## config.mk

```make
export PLATFORM = ihp-sg13g2
export DESIGN_NAME = uart_rdata_sender_flat
export DESIGN_NICKNAME = d
export VERILOG_FILES = /design/src/rtl/uart_rdata_sender_pkg.sv /design/src/rtl/uart_rdata_sender_if.sv /design/src/rtl/uart_rdata_sender_hex_char.sv /design/src/rtl/uart_rdata_sender.sv /design/src/flat_wrapper.sv
export SDC_FILE = /design/constraint.sdc
export NUM_CORES = 1
export LEC_CHECK = 0
export BUFFER_PORTS_ARGS = -buffer_cell sg13g2_buf_2
export CELL_PAD_IN_SITES_DETAIL_PLACEMENT = 1
export CELL_PAD_IN_SITES_GLOBAL_PLACEMENT = 2
export CORE_AREA = 22 22 192 161
export CTS_CLUSTER_SIZE = 8
export DETAILED_ROUTE_END_ITERATION = 16
export DIE_AREA = 0 0 214 183
export PLACE_DENSITY = 0.94
export REMOVE_ABC_BUFFERS = 1
export SLEW_MARGIN = 10
export SYNTH_ARGS = -nofsm -noshare
export SYNTH_HDL_FRONTEND = slang
export SYNTH_SLANG_ARGS = --single-unit
```

## constraint.sdc

```tcl
create_clock -name clk -period 2.2 [get_ports clk]
set_input_delay 0.11 -clock clk [delete_from_list [all_inputs] [get_ports clk]]
set_output_delay 0.11 -clock clk [all_outputs]
set_load 0.005 [all_outputs]
```

## src/rtl/uart_rdata_sender_pkg.sv

```systemverilog
// Shared definitions for the monitor dump line sender: FSM states,
// line-terminator/separator characters and line lengths.
package uart_rdata_sender_pkg;

  typedef enum logic [2:0] {
    S_IDLE = 3'd0,
    S_HEX0 = 3'd1,
    S_SEP  = 3'd2,
    S_HEX1 = 3'd3,
    S_CR   = 3'd4,
    S_LF   = 3'd5,
    S_DONE = 3'd6
  } state_e;

  localparam logic [7:0] CHAR_CR    = 8'h0d;
  localparam logic [7:0] CHAR_LF    = 8'h0a;
  localparam logic [7:0] CHAR_SPACE = 8'h20;

  localparam int LINE_LEN_FULL = 19;
  localparam int LINE_LEN_PC   = 10;

  localparam logic [3:0] LAST_NIB = 4'd7;

endpackage

```

## src/rtl/uart_rdata_sender_if.sv

```systemverilog
// Byte stream handshake between the dump sender and the UART transmitter.
interface uart_rdata_sender_if;
  logic       tx_valid;
  logic [7:0] tx_data;
  logic       tx_ready;

  modport master (output tx_valid, output tx_data, input tx_ready);
  modport slave  (input tx_valid, input tx_data, output tx_ready);
endinterface

```

## src/rtl/uart_rdata_sender_hex_char.sv

```systemverilog
// Combinational nibble to ASCII hex digit, upper or lower case letters.
module uart_rdata_sender_hex_char #(
  parameter bit UPPER_HEX = 1'b1
) (
  input  logic [3:0] nibble_i,
  output logic [7:0] char_o
);

  // Letter base is offset by 10 so the nibble can be added directly.
  always_comb begin
    if (nibble_i < 4'd10) char_o = 8'h30 + {4'h0, nibble_i};
    else                  char_o = (UPPER_HEX ? 8'h37 : 8'h57) + {4'h0, nibble_i};
  end

endmodule

```

## src/rtl/uart_rdata_sender.sv

```systemverilog
// Streams a captured 64-bit dump word to the UART as an ASCII hex line
// ending in CR LF, then pulses flushing_wq to advance the dump sequencer.
module uart_rdata_sender import uart_rdata_sender_pkg::*; #(
  parameter bit         UPPER_HEX = 1'b1,
  parameter logic [7:0] SEP_CHAR  = CHAR_SPACE,
  parameter logic [7:0] CR_CHAR   = CHAR_CR,
  parameter logic [7:0] LF_CHAR   = CHAR_LF
) (
  input  logic                       clk,
  input  logic                       rst_n,
  input  logic                       rdata_snd_start,
  input  logic [63:0]                rdata_snd,
  input  logic                       pc_print_sel,
  input  logic                       snd_abort,
  uart_rdata_sender_if.master        tx,
  output logic                       flushing_wq,
  output logic                       snd_busy
);

  state_e      state_q, state_d;
  logic [3:0]  cnt_q, cnt_d;
  logic [63:0] shad_data_q, shad_data_d;
  logic        shad_pc_q, shad_pc_d;
  logic        tx_valid_q, tx_valid_d;
  logic [7:0]  tx_data_q, tx_data_d;
  logic        flush_q, flush_d;
  logic        busy_q, busy_d;

  logic        xfer;
  logic [31:0] word_d;
  logic [3:0]  nibble_d;
  logic [7:0]  hex_ch;

  always_comb begin
    state_d     = state_q;
    cnt_d       = cnt_q;
    shad_data_d = shad_data_q;
    shad_pc_d   = shad_pc_q;
    xfer        = tx_valid_q & tx.tx_ready;

    case (state_q)
      S_IDLE: begin
        if (rdata_snd_start && !snd_abort) begin
          shad_data_d = rdata_snd;
          shad_pc_d   = pc_print_sel;
          state_d     = S_HEX0;
          cnt_d       = 4'd0;
        end
      end
      S_HEX0: begin
        if (xfer) begin
          if (cnt_q == LAST_NIB) begin
            state_d = shad_pc_q ? S_CR : S_SEP;
            cnt_d   = 4'd0;
          end else begin
            cnt_d = cnt_q + 4'd1;
          end
        end
      end
      S_SEP: begin
        if (xfer) begin
          state_d = S_HEX1;
          cnt_d   = 4'd0;
        end
      end
      S_HEX1: begin
        if (xfer) begin
          if (cnt_q == LAST_NIB) begin
            state_d = S_CR;
            cnt_d   = 4'd0;
          end else begin
            cnt_d = cnt_q + 4'd1;
          end
        end
      end
      S_CR:    if (xfer) state_d = S_LF;
      S_LF:    if (xfer) state_d = S_DONE;
      S_DONE:  state_d = S_IDLE;
      default: state_d = S_IDLE;
    endcase

    if (snd_abort && state_q != S_IDLE) begin
      state_d = S_IDLE;
      cnt_d   = 4'd0;
    end
  end

  // Outputs are registered, so the next character is formed from next-state values.
  assign word_d   = (state_d == S_HEX1) ? shad_data_d[63:32] : shad_data_d[31:0];
  assign nibble_d = word_d[{~cnt_d[2:0], 2'b00} +: 4];

  uart_rdata_sender_hex_char #(
    .UPPER_HEX (UPPER_HEX)
  ) u_hex_char (
    .nibble_i (nibble_d),
    .char_o   (hex_ch)
  );

  always_comb begin
    case (state_d)
      S_HEX0, S_HEX1: tx_data_d = hex_ch;
      S_SEP:          tx_data_d = SEP_CHAR;
      S_CR:           tx_data_d = CR_CHAR;
      S_LF:           tx_data_d = LF_CHAR;
      default:        tx_data_d = 8'h00;
    endcase
    tx_valid_d = (state_d inside {S_HEX0, S_SEP, S_HEX1, S_CR, S_LF});
    flush_d    = (state_d == S_DONE);
    busy_d     = (state_d != S_IDLE);
  end

  always_ff @(posedge clk) begin
    if (!rst_n) begin
      state_q     <= S_IDLE;
      cnt_q       <= 4'd0;
      shad_data_q <= 64'd0;
      shad_pc_q   <= 1'b0;
      tx_valid_q  <= 1'b0;
      tx_data_q   <= 8'h00;
      flush_q     <= 1'b0;
      busy_q      <= 1'b0;
    end else begin
      state_q     <= state_d;
      cnt_q       <= cnt_d;
      shad_data_q <= shad_data_d;
      shad_pc_q   <= shad_pc_d;
      tx_valid_q  <= tx_valid_d;
      tx_data_q   <= tx_data_d;
      flush_q     <= flush_d;
      busy_q      <= busy_d;
    end
  end

  assign tx.tx_valid = tx_valid_q;
  assign tx.tx_data  = tx_data_q;
  assign flushing_wq = flush_q;
  assign snd_busy    = busy_q;

endmodule

```

## src/flat_wrapper.sv

```systemverilog
// flat-port wrapper written by rule: the top's interface ports become plain ports
module uart_rdata_sender_flat import uart_rdata_sender_pkg::*;
#(
  parameter bit         UPPER_HEX = 1'b1,
  parameter logic [7:0] SEP_CHAR  = CHAR_SPACE,
  parameter logic [7:0] CR_CHAR   = CHAR_CR,
  parameter logic [7:0] LF_CHAR   = CHAR_LF
)
  (clk, rst_n, rdata_snd_start, rdata_snd, pc_print_sel, snd_abort, flushing_wq, snd_busy, tx_tx_valid, tx_tx_data, tx_tx_ready);
  uart_rdata_sender_if tx_i ();
  input  logic clk;
  input  logic rst_n;
  input  logic rdata_snd_start;
  input  logic [63:0] rdata_snd;
  input  logic pc_print_sel;
  input  logic snd_abort;
  output logic flushing_wq;
  output logic snd_busy;
  output wire logic [$bits(tx_i.tx_valid)-1:0] tx_tx_valid;
  output wire logic [$bits(tx_i.tx_data)-1:0] tx_tx_data;
  input wire logic [$bits(tx_i.tx_ready)-1:0] tx_tx_ready;
  assign tx_tx_valid = tx_i.tx_valid;
  assign tx_tx_data = tx_i.tx_data;
  assign tx_i.tx_ready = tx_tx_ready;
  uart_rdata_sender #(.UPPER_HEX(UPPER_HEX), .SEP_CHAR(SEP_CHAR), .CR_CHAR(CR_CHAR), .LF_CHAR(LF_CHAR)) u_core (.clk(clk), .rst_n(rst_n), .rdata_snd_start(rdata_snd_start), .rdata_snd(rdata_snd), .pc_print_sel(pc_print_sel), .snd_abort(snd_abort), .tx(tx_i), .flushing_wq(flushing_wq), .snd_busy(snd_busy));
endmodule
```

==> results_tabular.tex, run 1 <==
\begin{tabular}{lr}
\hline
Metric & Value \\
\hline
\multicolumn{2}{l}{\textbf{Setup path}} \\
\quad Critical path, cell by cell & and3\_1 -> o21ai\_1 -> nand4\_1 -> a21oi\_2 -> buf\_8 -> nor3\_1 -> a221oi\_1 -> a22oi\_1 -> nor2\_2 -> nand3b\_1 -> a21oi\_1 \\
\quad Type of the worst setup path & reg2reg \\
\quad Cell type of the slowest stage on the worst timing path & sg13g2\_nand4\_1 \\
\quad Crit start category & flop \\
\quad Setup crit end kind & flop \\
\quad Largest driver fanout on the critical path & 6 \\
\quad Buffering stage count on the worst path with inverters included & 1 \\
\quad Worst path required time & $\sim$2400 ps \\
\quad Data arrival time at the worst-slack endpoint & 2280 ps \\
\quad CP max stage delay & between 200 and 300 ps \\
\quad Largest delay share family, worst path & compound AO/OA/AOI/OAI gates \\
\multicolumn{2}{l}{\textbf{Timing}} \\
\quad Slew at the pin closest to its max-slew limit & about 320 ps \\
\quad Pins Over Slew Limit & 0 \\
\quad Final period demand of the worst path & about 2100 ps \\
\quad Unrepaired setup endpoints after global routing & false \\
\quad Worst hold-check slack & between 20 and 25 ps \\
\quad Worst clock skew on the final layout & $\sim$12 ps \\
\quad Worst slew margin relative to its limit & 0.8717 \\
\quad Number of max-fanout violations in the final report & 1 \\
\quad Count of final hold-check violations & 0 \\
\quad Number of failing setup endpoints in the final timing report & 0 \\
\quad Part of the cycle the worst path needs & 0.9617 \\
\quad Highest achievable clock rate & between 400 and 500 MHz \\
\quad TNS Setup & 0 ps \\
\multicolumn{2}{l}{\textbf{Synthesis}} \\
\quad XOR/XNOR share of the synthesized area & 0 \\
\quad Area fraction of the dominant cell type after synthesis & 0.4775 \\
\quad Most repeated cell in the gate-level netlist after synthesis & sg13g2\_nand2\_1 \\
\quad Fraction of synthesized area in multiplexers & 0.02868 \\
\quad Area fraction in compound gates after synthesis & 0.1466 \\
\quad Mapped Cells & around 570 \\
\quad Synthesized cell area & between 8000 and 9000 um2 \\
\quad Cell types with the largest area share after synthesis & sg13g2\_dfrbpq\_1, sg13g2\_nand2\_1, sg13g2\_a21oi\_1, sg13g2\_nand3\_1, sg13g2\_o21ai\_1 \\
\quad Number of warnings printed during yosys synthesis & 1 \\
\quad Sequential area share after synthesis & 0.4775 \\
\quad Mean Syn Cell Area & around 15 um2 \\
\quad Yosys reg bits & 82 \\
\quad Most used flip-flop cell after synthesis & sg13g2\_dfrbpq\_1 \\
\quad Largest family of logic cells by synthesized area & simple AND/OR/NAND/NOR gates \\
\quad Synthesized-area fraction occupied by and/or/nand/nor cells & 0.2825 \\
\quad Cell type with the highest aggregate area in the netlist & sg13g2\_dfrbpq\_1 \\
\quad Most common library cells after synthesis & sg13g2\_nand2\_1, sg13g2\_dfrbpq\_1, sg13g2\_a21oi\_1, sg13g2\_nand3\_1, sg13g2\_buf\_1 \\
\quad Distinct cells, synth & 34 \\
\multicolumn{2}{l}{\textbf{Routing}} \\
\quad WL Metal4 & roughly 850 um \\
\quad Remaining antenna violation count after routing & 0 \\
\quad First-pass detailed-route iteration total & 4 \\
\quad Post-detailed-route via-to-cell ratio & 5.705 \\
\quad Metal3 wire len & between 9000 and 10000 um \\
\quad Overall via count from detail\_route & 4758 \\
\quad Starting DRT DRC Count & 240 \\
\quad Number of DRC violations after detailed routing & 0 \\
\quad Metal2 wire length & 11730 um \\
\quad Per-cell routed wire length & between 20 and 30 um \\
\quad Final WL & approximately 22000 um \\
\multicolumn{2}{l}{\textbf{Power}} \\
\quad Worst IR Drop VDD & $\sim$0.0077 V \\
\quad Sequential share of power & 0.522 \\
\quad Relative contribution of combinational cells to total power & 0.083 \\
\quad Power Density & approximately 350 nW/um2 \\
\quad Internal cell power & roughly 3.4 mW \\
\quad Leakage power & about 710 nW \\
\quad Switching share of power & 0.1727 \\
\quad Net switching power & roughly 0.7 mW \\
\quad Total power after layout & 4.072 mW \\
\quad Clock network fraction of total power & 0.395 \\
\multicolumn{2}{l}{\textbf{Clock tree}} \\
\quad Clk buf depth & 2 \\
\quad Worst skew pair latency & roughly 300 ps \\
\quad Number of sinks handled by clock tree synthesis & 82 \\
\quad Root Buffer Master & sg13g2\_buf\_8 \\
\quad Clock transition at path regs & 30 ps \\
\quad Inserted Clock Buffers & 17 \\
\quad TritonCTS clock tree & built \\
\quad Number of H-tree levels & 4 \\
\multicolumn{2}{l}{\textbf{Final layout}} \\
\quad Finished Core Util & 0.4986 \\
\quad Area Growth Syn to Fin & 37.03\% \\
\quad ANT cells & 0 \\
\quad Final Net Count & around 900 \\
\quad Cell Count, Final, Fillers Out & 834 \\
\quad Fraction of layout instances using a drive strength above 1 & 0.1475 \\
\multicolumn{2}{l}{\textbf{Global route}} \\
\quad Largest net degree at the start of global routing & 17 \\
\quad Total track usage & 0.07674 \\
\quad Wire length of the first global-routing pass & $\sim$34000 um \\
\quad Congestion Overflow GR & 0 \\
\quad Via count of the first global-routing pass & between 5000 and 6000 \\
\quad Antenna violations before repair & 0 \\
\multicolumn{2}{l}{\textbf{Die}} \\
\quad Initial core utilization & 0.3639 \\
\quad Placeable core region & 23120 um2 \\
\quad Die X-Extent & $\sim$210 um \\
\quad Number of standard-cell rows in the floorplan & 36 \\
\quad Die Area & slightly below 40000 um2 \\
\quad Die span in y & approximately 180 um \\
\quad Num tapcells & 0 \\
\quad Boundary pin count & 81 \\
\multicolumn{2}{l}{\textbf{Placed design}} \\
\quad Count of port buffers added during placement & 79 \\
\quad Routability cong. & approximately 0.53 \\
\quad Placed insts & around 740 \\
\quad DPL Wire Length & between 15000 and 20000 um \\
\multicolumn{2}{l}{\textbf{Run}} \\
\quad Max Cap Viol & 0 \\
\multicolumn{2}{l}{\textbf{Run status}} \\
\quad Result of the run & finished, violations left \\
\quad Failing checks & fanout limit \\
\multicolumn{2}{l}{\textbf{Hold path}} \\
\quad HP Class & in2reg \\
\hline
\end{tabular}
==> power groups by stage <==
stage	Sequential, mW	Clock (mW)	Combinational (mW)
after floorplan	2.13	0	0.157
after global placement	2.14	0	0.261
after detailed placement	2.14	0	0.271
after CTS	2.13	1.64	0.329
after global routing	2.13	1.70	0.374
final	2.13	1.61	0.339
==> final timing paths <==
kind,start,end,slack [ps],depth (start not counted)
setup / recovery,u_core.state_q[0],u_core.tx.tx_data[3],80,11
hold / removal,rdata_snd[20],u_core.shad_data_q[20],20,3
setup reg to reg,u_core.state_q[0],u_core.tx.tx_data[3],80,11
hold reg to reg,u_core.cnt_q[3],u_core.cnt_q[3],280,2
==> tightest hold or removal path, stage by stage <==
cell and delay (ps):
sg13g2_buf_2 60, sg13g2_nand2_1 60, sg13g2_a21oi_1 60
==> final cells by class <==
type                       instances  area [um2]
clock buffer                      17       749.3
fill                            1646       11590
tie                               83       602.4
multi-input combinational        421        3861
timing repair buffer             209        2179
inverter                           8       43.55
clock inverter                    14       76.20
sequential                        82        4017
==> timing repair <==
item / CTS / global route
pin swaps: 1 / 8
setup endpoints to repair: 1 / 7
endpoints found under the hold margin: 51 / 2
hold buffers: 50 / 2
gates resized for setup: 0 / 4
setup buffers: 2 / 10
==> cells in the final DEF (no fill, tap or decap), types with 16 or more instances in the layout <==
master,Yosys,layout
sg13g2_dlygate4sd3_1,0,52
sg13g2_o21ai_1,29,29
sg13g2_buf_16,0,16
sg13g2_dfrbpq_1,82,82
sg13g2_buf_1,33,63
sg13g2_nor2_1,24,23
sg13g2_tiehi,1,82
sg13g2_a21oi_1,76,76
sg13g2_nand2_1,145,144
sg13g2_nand3_1,38,38
sg13g2_nor3_1,21,21
sg13g2_buf_2,12,92
sg13g2_inv_1,8,22
==> through the flow <==
stage / setup slack, ps / area [um2]
after floorplan: -473.9 / 8515
after global placement: 65.32 / 9723
after detailed placement: -29.72 / 9723
after CTS: 11.55 / 11400
after global routing: 3.131 / 11530
final: 84.16 / 11530
==> metal layers <==
| metal | track usage | up-vias | share of wire |
|---|---|---|---|
| Metal3 | 0.1193 | 147 | 0.43 |
| Metal1 | - | 2444 | - |
| Metal4 | 0 | 2 | 0.039 |
| Metal2 | 0.1961 | 2165 | 0.53 |
| Metal5 | 0 | - | 0.0018 |
==> state kept, by name (all words and copies together), names as in the netlist <==
name,count
u_core.shad_data_q,64
u_core.tx.tx_data,7
u_core.cnt_q,4
u_core.state_q,3
u_core.flushing_wq,1
u_core.shad_pc_q,1
u_core.snd_busy,1
u_core.tx.tx_valid,1
==> cell families after synthesis <==
logic type,after synthesis
multiplexers,10
other,2
AND/OR/NAND/NOR,284
flip-flops,82
buffers and inverters,60
AO/OA/AOI/OAI,127
Power figures use the tool's default switching activity.
==> inputs of run 2 (changes only) <==
- CORE_AREA: 22 22 192 161 -> 22 22 237 133
- DIE_AREA: 0 0 214 183 -> 0 0 259 155
==> run 2 against run 1 <==
Effect of this change: the run still ends with fanout limit unresolved; total power grew 0.43%; setup slack lost 7.9 ps; hold slack lost 15 ps; count of clock-buffer cells in the layout is the same; sequential cell count is the same; global-route usage grew 0.053 points; die area grew 2.5%; design area shrank 0.28%; routed wire length grew 4.1%; fmax shrank 0.37%; via count shrank 3.1%; combinational power is essentially flat; largest cell class unchanged.
==> results_tabular.tex, run 2 (same netlist as run 1, synthesis figures left out) <==
\begin{tabular}{lr}
\hline
Metric & Value \\
\hline
\multicolumn{2}{l}{\textbf{Global route}} \\
\quad Via count of the first global-routing pass & 5035 (-0.81\%) \\
\quad Largest net degree at the start of global routing & 17 (unchanged) \\
\quad Antenna violations before repair & 0 (unchanged) \\
\quad Total track usage & 0.07727 (+0.0005312) \\
\quad Congestion Overflow GR & 0 (unchanged) \\
\quad Wire length of the first global-routing pass & 35100 um (+2.1\%) \\
\multicolumn{2}{l}{\textbf{Routing}} \\
\quad Metal2 wire length & 11490 um (-2.0\%) \\
\quad Metal3 wire len & 10670 um (+13\%) \\
\quad Number of DRC violations after detailed routing & 0 (unchanged) \\
\quad Per-cell routed wire length & 27.62 um (+4.6\%) \\
\quad First-pass detailed-route iteration total & 4 (unchanged) \\
\quad Starting DRT DRC Count & 197 (-18\%) \\
\quad Final WL & 22920 um (+4.1\%) \\
\quad WL Metal4 & 753 um (-11\%) \\
\quad Overall via count from detail\_route & 4610 (-3.1\%) \\
\quad Post-detailed-route via-to-cell ratio & 5.554 (-2.6\%) \\
\quad Remaining antenna violation count after routing & 0 (unchanged) \\
\multicolumn{2}{l}{\textbf{Setup path}} \\
\quad CP startpoint & u\_core.cnt\_q[0] \\
\quad R2R Path End & u\_core.tx.tx\_data[3] \\
\quad Capturing element of the worst setup path & u\_core.tx.tx\_data[3] \\
\quad Critical register-to-register path startpoint & u\_core.cnt\_q[0] \\
\quad R2R setup slack & 80 ps (about the same) \\
\quad Largest driver fanout on the critical path & 7 (+1) \\
\quad Largest delay share family, worst path & compound AO/OA/AOI/OAI gates \\
\quad Setup crit end kind & flop \\
\quad Type of the worst setup path & reg2reg \\
\quad Cell type of the slowest stage on the worst timing path & sg13g2\_dfrbpq\_1 \\
\quad Most frequent cell on the critical path & sg13g2\_a21o\_1 \\
\quad Data arrival time at the worst-slack endpoint & 2290 ps (about the same) \\
\quad Depth of the most critical reg-to-reg path & 11 (unchanged) \\
\quad Number of gates on the worst path with buffers counted & 11 (unchanged) \\
\quad Worst path required time & 2360 ps (about the same) \\
\quad CP max stage delay & 250 ps (-40 ps) \\
\quad Crit start category & flop \\
\quad Buffering stage count on the worst path with inverters included & 1 (unchanged) \\
\quad Critical path, cell by cell & nand4\_1 -> buf\_2 -> o21ai\_1 -> a21o\_1 -> nand2\_1 -> a21o\_1 -> a221oi\_1 -> a22oi\_1 -> nor2\_2 -> nand3b\_1 -> a21oi\_1 \\
\multicolumn{2}{l}{\textbf{Die}} \\
\quad Initial core utilization & 0.3577 (-0.006147) \\
\quad Placeable core region & 23520 um2 (+1.7\%) \\
\quad Die span in y & 155 um (-15\%) \\
\quad Die X-Extent & 259 um (+21\%) \\
\quad Num tapcells & 0 (unchanged) \\
\quad Number of standard-cell rows in the floorplan & 29 (-19\%) \\
\quad Die Area & 40150 um2 (+2.5\%) \\
\quad Boundary pin count & 81 (unchanged) \\
\multicolumn{2}{l}{\textbf{Hold path}} \\
\quad HP Class & in2reg \\
\multicolumn{2}{l}{\textbf{Run}} \\
\quad Max Cap Viol & 0 (unchanged) \\
\multicolumn{2}{l}{\textbf{Clock tree}} \\
\quad Worst skew pair latency & 300 ps (about the same) \\
\quad Number of sinks handled by clock tree synthesis & 82 (unchanged) \\
\quad TritonCTS clock tree & built \\
\quad Clk buf depth & 2 (unchanged) \\
\quad Number of H-tree levels & 4 (unchanged) \\
\quad Root Buffer Master & sg13g2\_buf\_8 \\
\quad Inserted Clock Buffers & 17 (unchanged) \\
\quad Clock transition at path regs & 30 ps (about the same) \\
\multicolumn{2}{l}{\textbf{Final layout}} \\
\quad Final Net Count & 888 (-0.45\%) \\
\quad Commonest non-fill, non-tap cell in the layout & sg13g2\_nand2\_1 \\
\quad Largest Register & u\_core.shad\_data\_q \\
\quad Area of the multi-input gates & 3879 um2 (+0.47\%) \\
\quad Finished Core Util & 0.4888 (-0.009812) \\
\quad Area Growth Syn to Fin & 36.64\% \\
\quad Area used by sequential logic in the layout & 4019 um2 (about the same) \\
\quad ANT cells & 0 (unchanged) \\
\quad Fraction of layout instances using a drive strength above 1 & 0.1458 (-0.001699) \\
\quad Number of flip-flops in the largest register & 64 (unchanged) \\
\quad Commonest non-fill, non-tap cells in the layout & sg13g2\_nand2\_1, sg13g2\_buf\_2, sg13g2\_tiehi \\
\quad Filler Cell Count & 1643 (-0.18\%) \\
\multicolumn{2}{l}{\textbf{Timing}} \\
\quad Pins Over Slew Limit & 0 (unchanged) \\
\quad Worst clock skew on the final layout & 12.01 ps (-0.1553 ps) \\
\quad TNS Setup & 0 ps (unchanged) \\
\quad Slew at the pin closest to its max-slew limit & 324.6 ps (+2.879 ps) \\
\quad Number of failing setup endpoints in the final timing report & 0 (unchanged) \\
\quad Number of max-fanout violations in the final report & 1 (unchanged) \\
\quad Worst slew margin relative to its limit & 0.8706 (-0.001148) \\
\quad Count of final hold-check violations & 0 (unchanged) \\
\quad Highest achievable clock rate & 470.9 MHz (-0.37\%) \\
\quad Part of the cycle the worst path needs & 0.9653 (+0.003600) \\
\quad Final period demand of the worst path & 2124 ps (+7.920 ps) \\
\multicolumn{2}{l}{\textbf{Power}} \\
\quad Total power after layout & 4.089 mW (+0.43\%) \\
\quad Clock network fraction of total power & 0.397 (+0.002) \\
\quad Worst IR Drop VDD & 0.01994 V (+160\%) \\
\quad Net switching power & 0.7206 mW (+2.5\%) \\
\quad Power Density & 355.7 nW/um2 (+0.71\%) \\
\quad Sequential share of power & 0.520 (-0.002) \\
\quad Leakage power & 741.8 nW (+4.7\%) \\
\quad Internal cell power & 3.368 mW (about the same) \\
\quad Switching share of power & 0.1762 (+0.003566) \\
\quad Relative contribution of combinational cells to total power & 0.083 (about the same) \\
\multicolumn{2}{l}{\textbf{Placed design}} \\
\quad Count of port buffers added during placement & 79 (unchanged) \\
\quad DPL Wire Length & 18200 um (+6.9\%) \\
\quad Routability cong. & 0.5055 (-4.7\%) \\
\multicolumn{2}{l}{\textbf{Run status}} \\
\quad Failing checks & fanout limit \\
\quad Result of the run & finished, violations left \\
\hline
\end{tabular}
[run 2: power by group through the flow]
stage / Clock (mW) / Combinational (mW) / Sequential [mW]
2_1_floorplan: 0 / 0.157 / 2.13
3_3_place_gp: 0 / 0.265 / 2.14
3_5_place_dp: 0 / 0.277 / 2.15
4_1_cts: 1.65 / 0.334 / 2.13
5_1_grt: 1.71 / 0.377 / 2.13
6_report: 1.62 / 0.340 / 2.13
[run 2: final cells by class]
cell class	count	share of cell area
Clock buffer	17	0.06518
Clock inverter	14	0.006629
Inverter	8	0.003788
Multi-Input combinational cell	421	0.3374
Sequential cell	82	0.3496
Tie cell	83	0.05240
Timing Repair Buffer	205	0.1850
[run 2: worst min-delay path by stage]
stage                     from                     end  slack [ps]  cells after the start
3_5_place_dp   u_core.cnt_q[3]         u_core.cnt_q[3]         270                      2
3_3_place_gp   u_core.cnt_q[3]         u_core.cnt_q[3]         260                      2
6_report         rdata_snd[14]  u_core.shad_data_q[14]           9                      3
4_1_cts          rdata_snd[49]  u_core.shad_data_q[49]         0.7                      3
5_1_grt          rdata_snd[61]  u_core.shad_data_q[61]           1                      3
2_1_floorplan            rst_n  u_core.shad_data_q[12]         200                      1
[run 2: tightest hold or removal path: cells and delay by family]
family	cells	cell delay, ps
AOI/OAI and AO/OA	1	50
buffers and inverters	1	70
and+or+nand+nor	1	30
[run 2: per-layer routing]
layer | vias to the layer above | part of all wire | GRT usage
Metal1 | 2432 | - | -
Metal2 | 2081 | 0.50 | 0.1796
Metal3 | 95 | 0.47 | 0.1330
Metal4 | 2 | 0.033 | 0.001323
Metal5 | - | 0.00048 | 0
[run 2: repair_timing]
item | in CTS | in global routing
pin swaps | 1 | 4
setup endpoints to repair | 1 | 7
hold buffers | 50 | 1
endpoints found under the hold margin | 50 | 1
setup buffers | 2 | 5
gates resized for setup | 0 | 9
[run 2: metrics by stage]
stage	area (um2)	hold slack (ps)	setup WS, ps	cells
CTS	11390	0.7066	11.85	824
global placement	9734	264.8	124.4	741
detailed placement	9734	270.8	0.2021	741
finish	11500	9.026	76.24	830
floorplan	8515	196.5	-473.9	594
global route	11500	1.199	-13.05	830
==> inputs of run 3 (changes only) <==
- CORE_AREA: 22 22 237 133 -> 22 22 229 129
- DIE_AREA: 0 0 259 155 -> 0 0 251 151
- PLACE_DENSITY: 0.94 -> 0.95
- clock period: 2.2 -> 2.5 ns (I/O delays scaled with it)
==> run 3 against run 2 <==
Effect of this change: count of clock-buffer cells in the layout is the same; largest cell class unchanged; clock power down 12%; highest routed layer is now Metal4; critical path depth is 3 higher; the run still ends with fanout limit unresolved; total power shrank 12%; via count decreased by 0.35%.
==> results_tabular.tex, run 3 (same netlist as run 1, synthesis figures left out) <==
\begin{tabular}{lr}
\hline
Metric & Value \\
\hline
\multicolumn{2}{l}{\textbf{Hold path}} \\
\quad HP Class & in2reg \\
\multicolumn{2}{l}{\textbf{Placed design}} \\
\quad Placed instance area & 9624 um2 (-1.1\%) \\
\quad Routability cong. & 0.5167 (+2.2\%) \\
\quad DPL Wire Length & 18370 um (+0.92\%) \\
\quad Count of port buffers added during placement & 79 (unchanged) \\
\quad Placed insts & 727 (-1.9\%) \\
\multicolumn{2}{l}{\textbf{Final layout}} \\
\quad Design area & 11130 um2 (-3.2\%) \\
\quad Fraction of layout instances using a drive strength above 1 & 0.1368 (-0.008967) \\
\quad Final Net Count & 862 (-2.9\%) \\
\quad Area Growth Syn to Fin & 32.33\% \\
\quad ANT cells & 0 (unchanged) \\
\quad Finished Core Util & 0.5085 (+0.01968) \\
\quad Commonest non-fill, non-tap cells in the layout & sg13g2\_nand2\_1, sg13g2\_buf\_2, sg13g2\_dfrbpq\_1, sg13g2\_tiehi, sg13g2\_a21oi\_1 \\
\quad Largest Register & u\_core.shad\_data\_q \\
\quad Number of flip-flops in the largest register & 64 (unchanged) \\
\quad Commonest non-fill, non-tap cell in the layout & sg13g2\_nand2\_1 \\
\quad Cell Count, Final, Fillers Out & 804 (-3.1\%) \\
\multicolumn{2}{l}{\textbf{Die}} \\
\quad Number of standard-cell rows in the floorplan & 28 (-3.4\%) \\
\quad Die span in y & 151 um (-2.6\%) \\
\quad Boundary pin count & 81 (unchanged) \\
\quad Placeable core region & 21900 um2 (-6.9\%) \\
\quad Die X-Extent & 251 um (-3.1\%) \\
\quad Initial core utilization & 0.3842 (+0.02653) \\
\quad Die Area & 37900 um2 (-5.6\%) \\
\quad Num tapcells & 0 (unchanged) \\
\multicolumn{2}{l}{\textbf{Setup path}} \\
\quad Critical path, cell by cell & buf\_1 -> nor3\_2 -> nor2b\_1 -> buf\_1 -> buf\_1 -> buf\_1 -> o21ai\_1 -> nand3\_1 -> a221oi\_1 -> a22oi\_1 -> buf\_2 -> nor2\_2 -> nor3\_2 -> nor4\_2 \\
\quad Largest delay share family, worst path & buffers and inverters \\
\quad Most frequent cell on the critical path & sg13g2\_buf\_1 \\
\quad CP max stage delay & 210 ps (-40 ps) \\
\quad Largest driver fanout on the critical path & 8 (+1) \\
\quad Worst path required time & 2660 ps (+300 ps) \\
\quad Cell type of the slowest stage on the worst timing path & sg13g2\_a221oi\_1 \\
\quad Data arrival time at the worst-slack endpoint & 2480 ps (+190 ps) \\
\quad Type of the worst setup path & reg2reg \\
\quad Setup crit end kind & flop \\
\quad Crit start category & flop \\
\quad Buffering stage count on the worst path with inverters included & 5 (+4) \\
\quad R2R setup slack & 180 ps (+100 ps) \\
\multicolumn{2}{l}{\textbf{Routing}} \\
\quad Overall via count from detail\_route & 4594 (-0.35\%) \\
\quad Per-cell routed wire length & 28.51 um (+3.2\%) \\
\quad Remaining antenna violation count after routing & 0 (unchanged) \\
\quad Starting DRT DRC Count & 283 (+44\%) \\
\quad Number of DRC violations after detailed routing & 0 (unchanged) \\
\quad Post-detailed-route via-to-cell ratio & 5.714 (+2.9\%) \\
\quad Final WL & 22920 um (about the same) \\
\quad First-pass detailed-route iteration total & 4 (unchanged) \\
\multicolumn{2}{l}{\textbf{Power}} \\
\quad Total power after layout & 3.590 mW (-12\%) \\
\quad Worst IR Drop VDD & 0.004552 V (-77\%) \\
\quad Power Density & 322.5 nW/um2 (-9.3\%) \\
\quad Leakage power & 654.0 nW (-12\%) \\
\multicolumn{2}{l}{\textbf{Clock tree}} \\
\quad Worst skew pair latency & 300 ps (about the same) \\
\quad Number of H-tree levels & 4 (unchanged) \\
\quad TritonCTS clock tree & built \\
\quad Clock transition at path regs & 30 ps (about the same) \\
\quad Clk buf depth & 2 (unchanged) \\
\quad Root Buffer Master & sg13g2\_buf\_8 \\
\quad Inserted Clock Buffers & 17 (unchanged) \\
\quad Number of sinks handled by clock tree synthesis & 82 (unchanged) \\
\multicolumn{2}{l}{\textbf{Global route}} \\
\quad Via count of the first global-routing pass & 4961 (-1.5\%) \\
\quad Total track usage & 0.08269 (+0.005418) \\
\quad Largest net degree at the start of global routing & 17 (unchanged) \\
\quad Antenna violations before repair & 0 (unchanged) \\
\quad Wire length of the first global-routing pass & 34960 um (-0.39\%) \\
\quad Congestion Overflow GR & 0 (unchanged) \\
\multicolumn{2}{l}{\textbf{Timing}} \\
\quad Worst clock skew on the final layout & 4.199 ps (-7.806 ps) \\
\quad Unrepaired setup endpoints after global routing & false \\
\quad Worst slew margin relative to its limit & 0.8817 (+0.01118) \\
\quad Pins Over Slew Limit & 0 (unchanged) \\
\quad Slew at the pin closest to its max-slew limit & 296.5 ps (-28.04 ps) \\
\quad Count of final hold-check violations & 0 (unchanged) \\
\quad Part of the cycle the worst path needs & 0.9293 (-0.03604) \\
\quad Highest achievable clock rate & 430.4 MHz (-8.6\%) \\
\quad Number of failing setup endpoints in the final timing report & 0 (unchanged) \\
\quad Number of max-fanout violations in the final report & 1 (unchanged) \\
\quad Final period demand of the worst path & 2323 ps (+199.5 ps) \\
\multicolumn{2}{l}{\textbf{Run status}} \\
\quad Failing checks & fanout limit \\
\quad Result of the run & finished, violations left \\
\multicolumn{2}{l}{\textbf{Run}} \\
\quad Max Cap Viol & 0 (unchanged) \\
\hline
\end{tabular}
==> run 3: cell count changes in the layout (fill, tap and decap cells not counted), sizes merged <==
cell | before | now
buf | 171 | 159
dlygate4sd3 | 51 | 37
==> run 3: report_power, final <==
group	internal, mW	switching, mW
combinational	0.128	0.156
sequential	1.85	0.0252
clock	0.975	0.458
total	2.95	0.639
==> run 3: final cells by class <==
| type | count | area [um2] |
|---|---|---|
| Clock buffer | 17 | 749.3 |
| Clock inverter | 14 | 76.20 |
| Fill cell | 1563 | 10760 |
| Inverter | 8 | 43.55 |
| Multi-Input combinational cell | 421 | 3861 |
| Sequential cell | 82 | 4017 |
| Tie cell | 83 | 602.4 |
| Timing Repair Buffer | 179 | 1784 |
==> run 3: metal layers <==
metal	wire, um	vias up	GRT usage
Metal5	0	-	0
Metal2	11550	2138	0.1974
Metal4	528	0	0.001329
Metal3	10840	81	0.1393
Metal1	-	2375	-
==> run 3: timing repair <==
| action | 4_1_cts | 5_1_grt |
|---|---|---|
| gates resized for setup | 0 | 2 |
| hold buffers | 37 | 0 |
| endpoints found under the hold margin | 37 | 0 |
| setup buffers | 0 | 9 |
| setup endpoints to repair | 0 | 7 |
==> run 3: stage by stage <==
| step | hold slack [ps] | setup WS, ps | setup TNS, ps |
|---|---|---|---|
| 2_1_floorplan | 211.5 | -173.9 | -848.3 |
| 3_3_place_gp | 264.5 | 326.7 | 0 |
| 3_5_place_dp | 281.9 | 68.49 | 0 |
| 4_1_cts | 0.3482 | 67.41 | 0 |
| 5_1_grt | 3.043 | 23.01 | 0 |
| 6_report | 5.996 | 176.7 | 0 |
==> run 3: final timing paths <==
check	from	to	depth (start not counted)
worst max register to register	u_core.state_q[1]	u_core.tx.tx_data[5]	14
worst min-delay path	rdata_snd[61]	u_core.shad_data_q[61]	3
worst min register to register	u_core.cnt_q[3]	u_core.cnt_q[3]	2
worst max-delay path	u_core.state_q[1]	u_core.tx.tx_data[5]	14
==> run 3: worst reg2reg max path, stage by stage, from the launching register on <==
cell             delay, ps
sg13g2_dfrbpq_1        180
sg13g2_buf_1           140
sg13g2_nor3_2          170
sg13g2_nor2b_1         120
sg13g2_buf_1           170
sg13g2_buf_1           180
sg13g2_buf_1           180
sg13g2_o21ai_1         140
sg13g2_nand3_1         120
sg13g2_a221oi_1        210
sg13g2_a22oi_1         120
sg13g2_buf_2           120
sg13g2_nor2_2          120
sg13g2_nor3_2           60
sg13g2_nor4_2          140
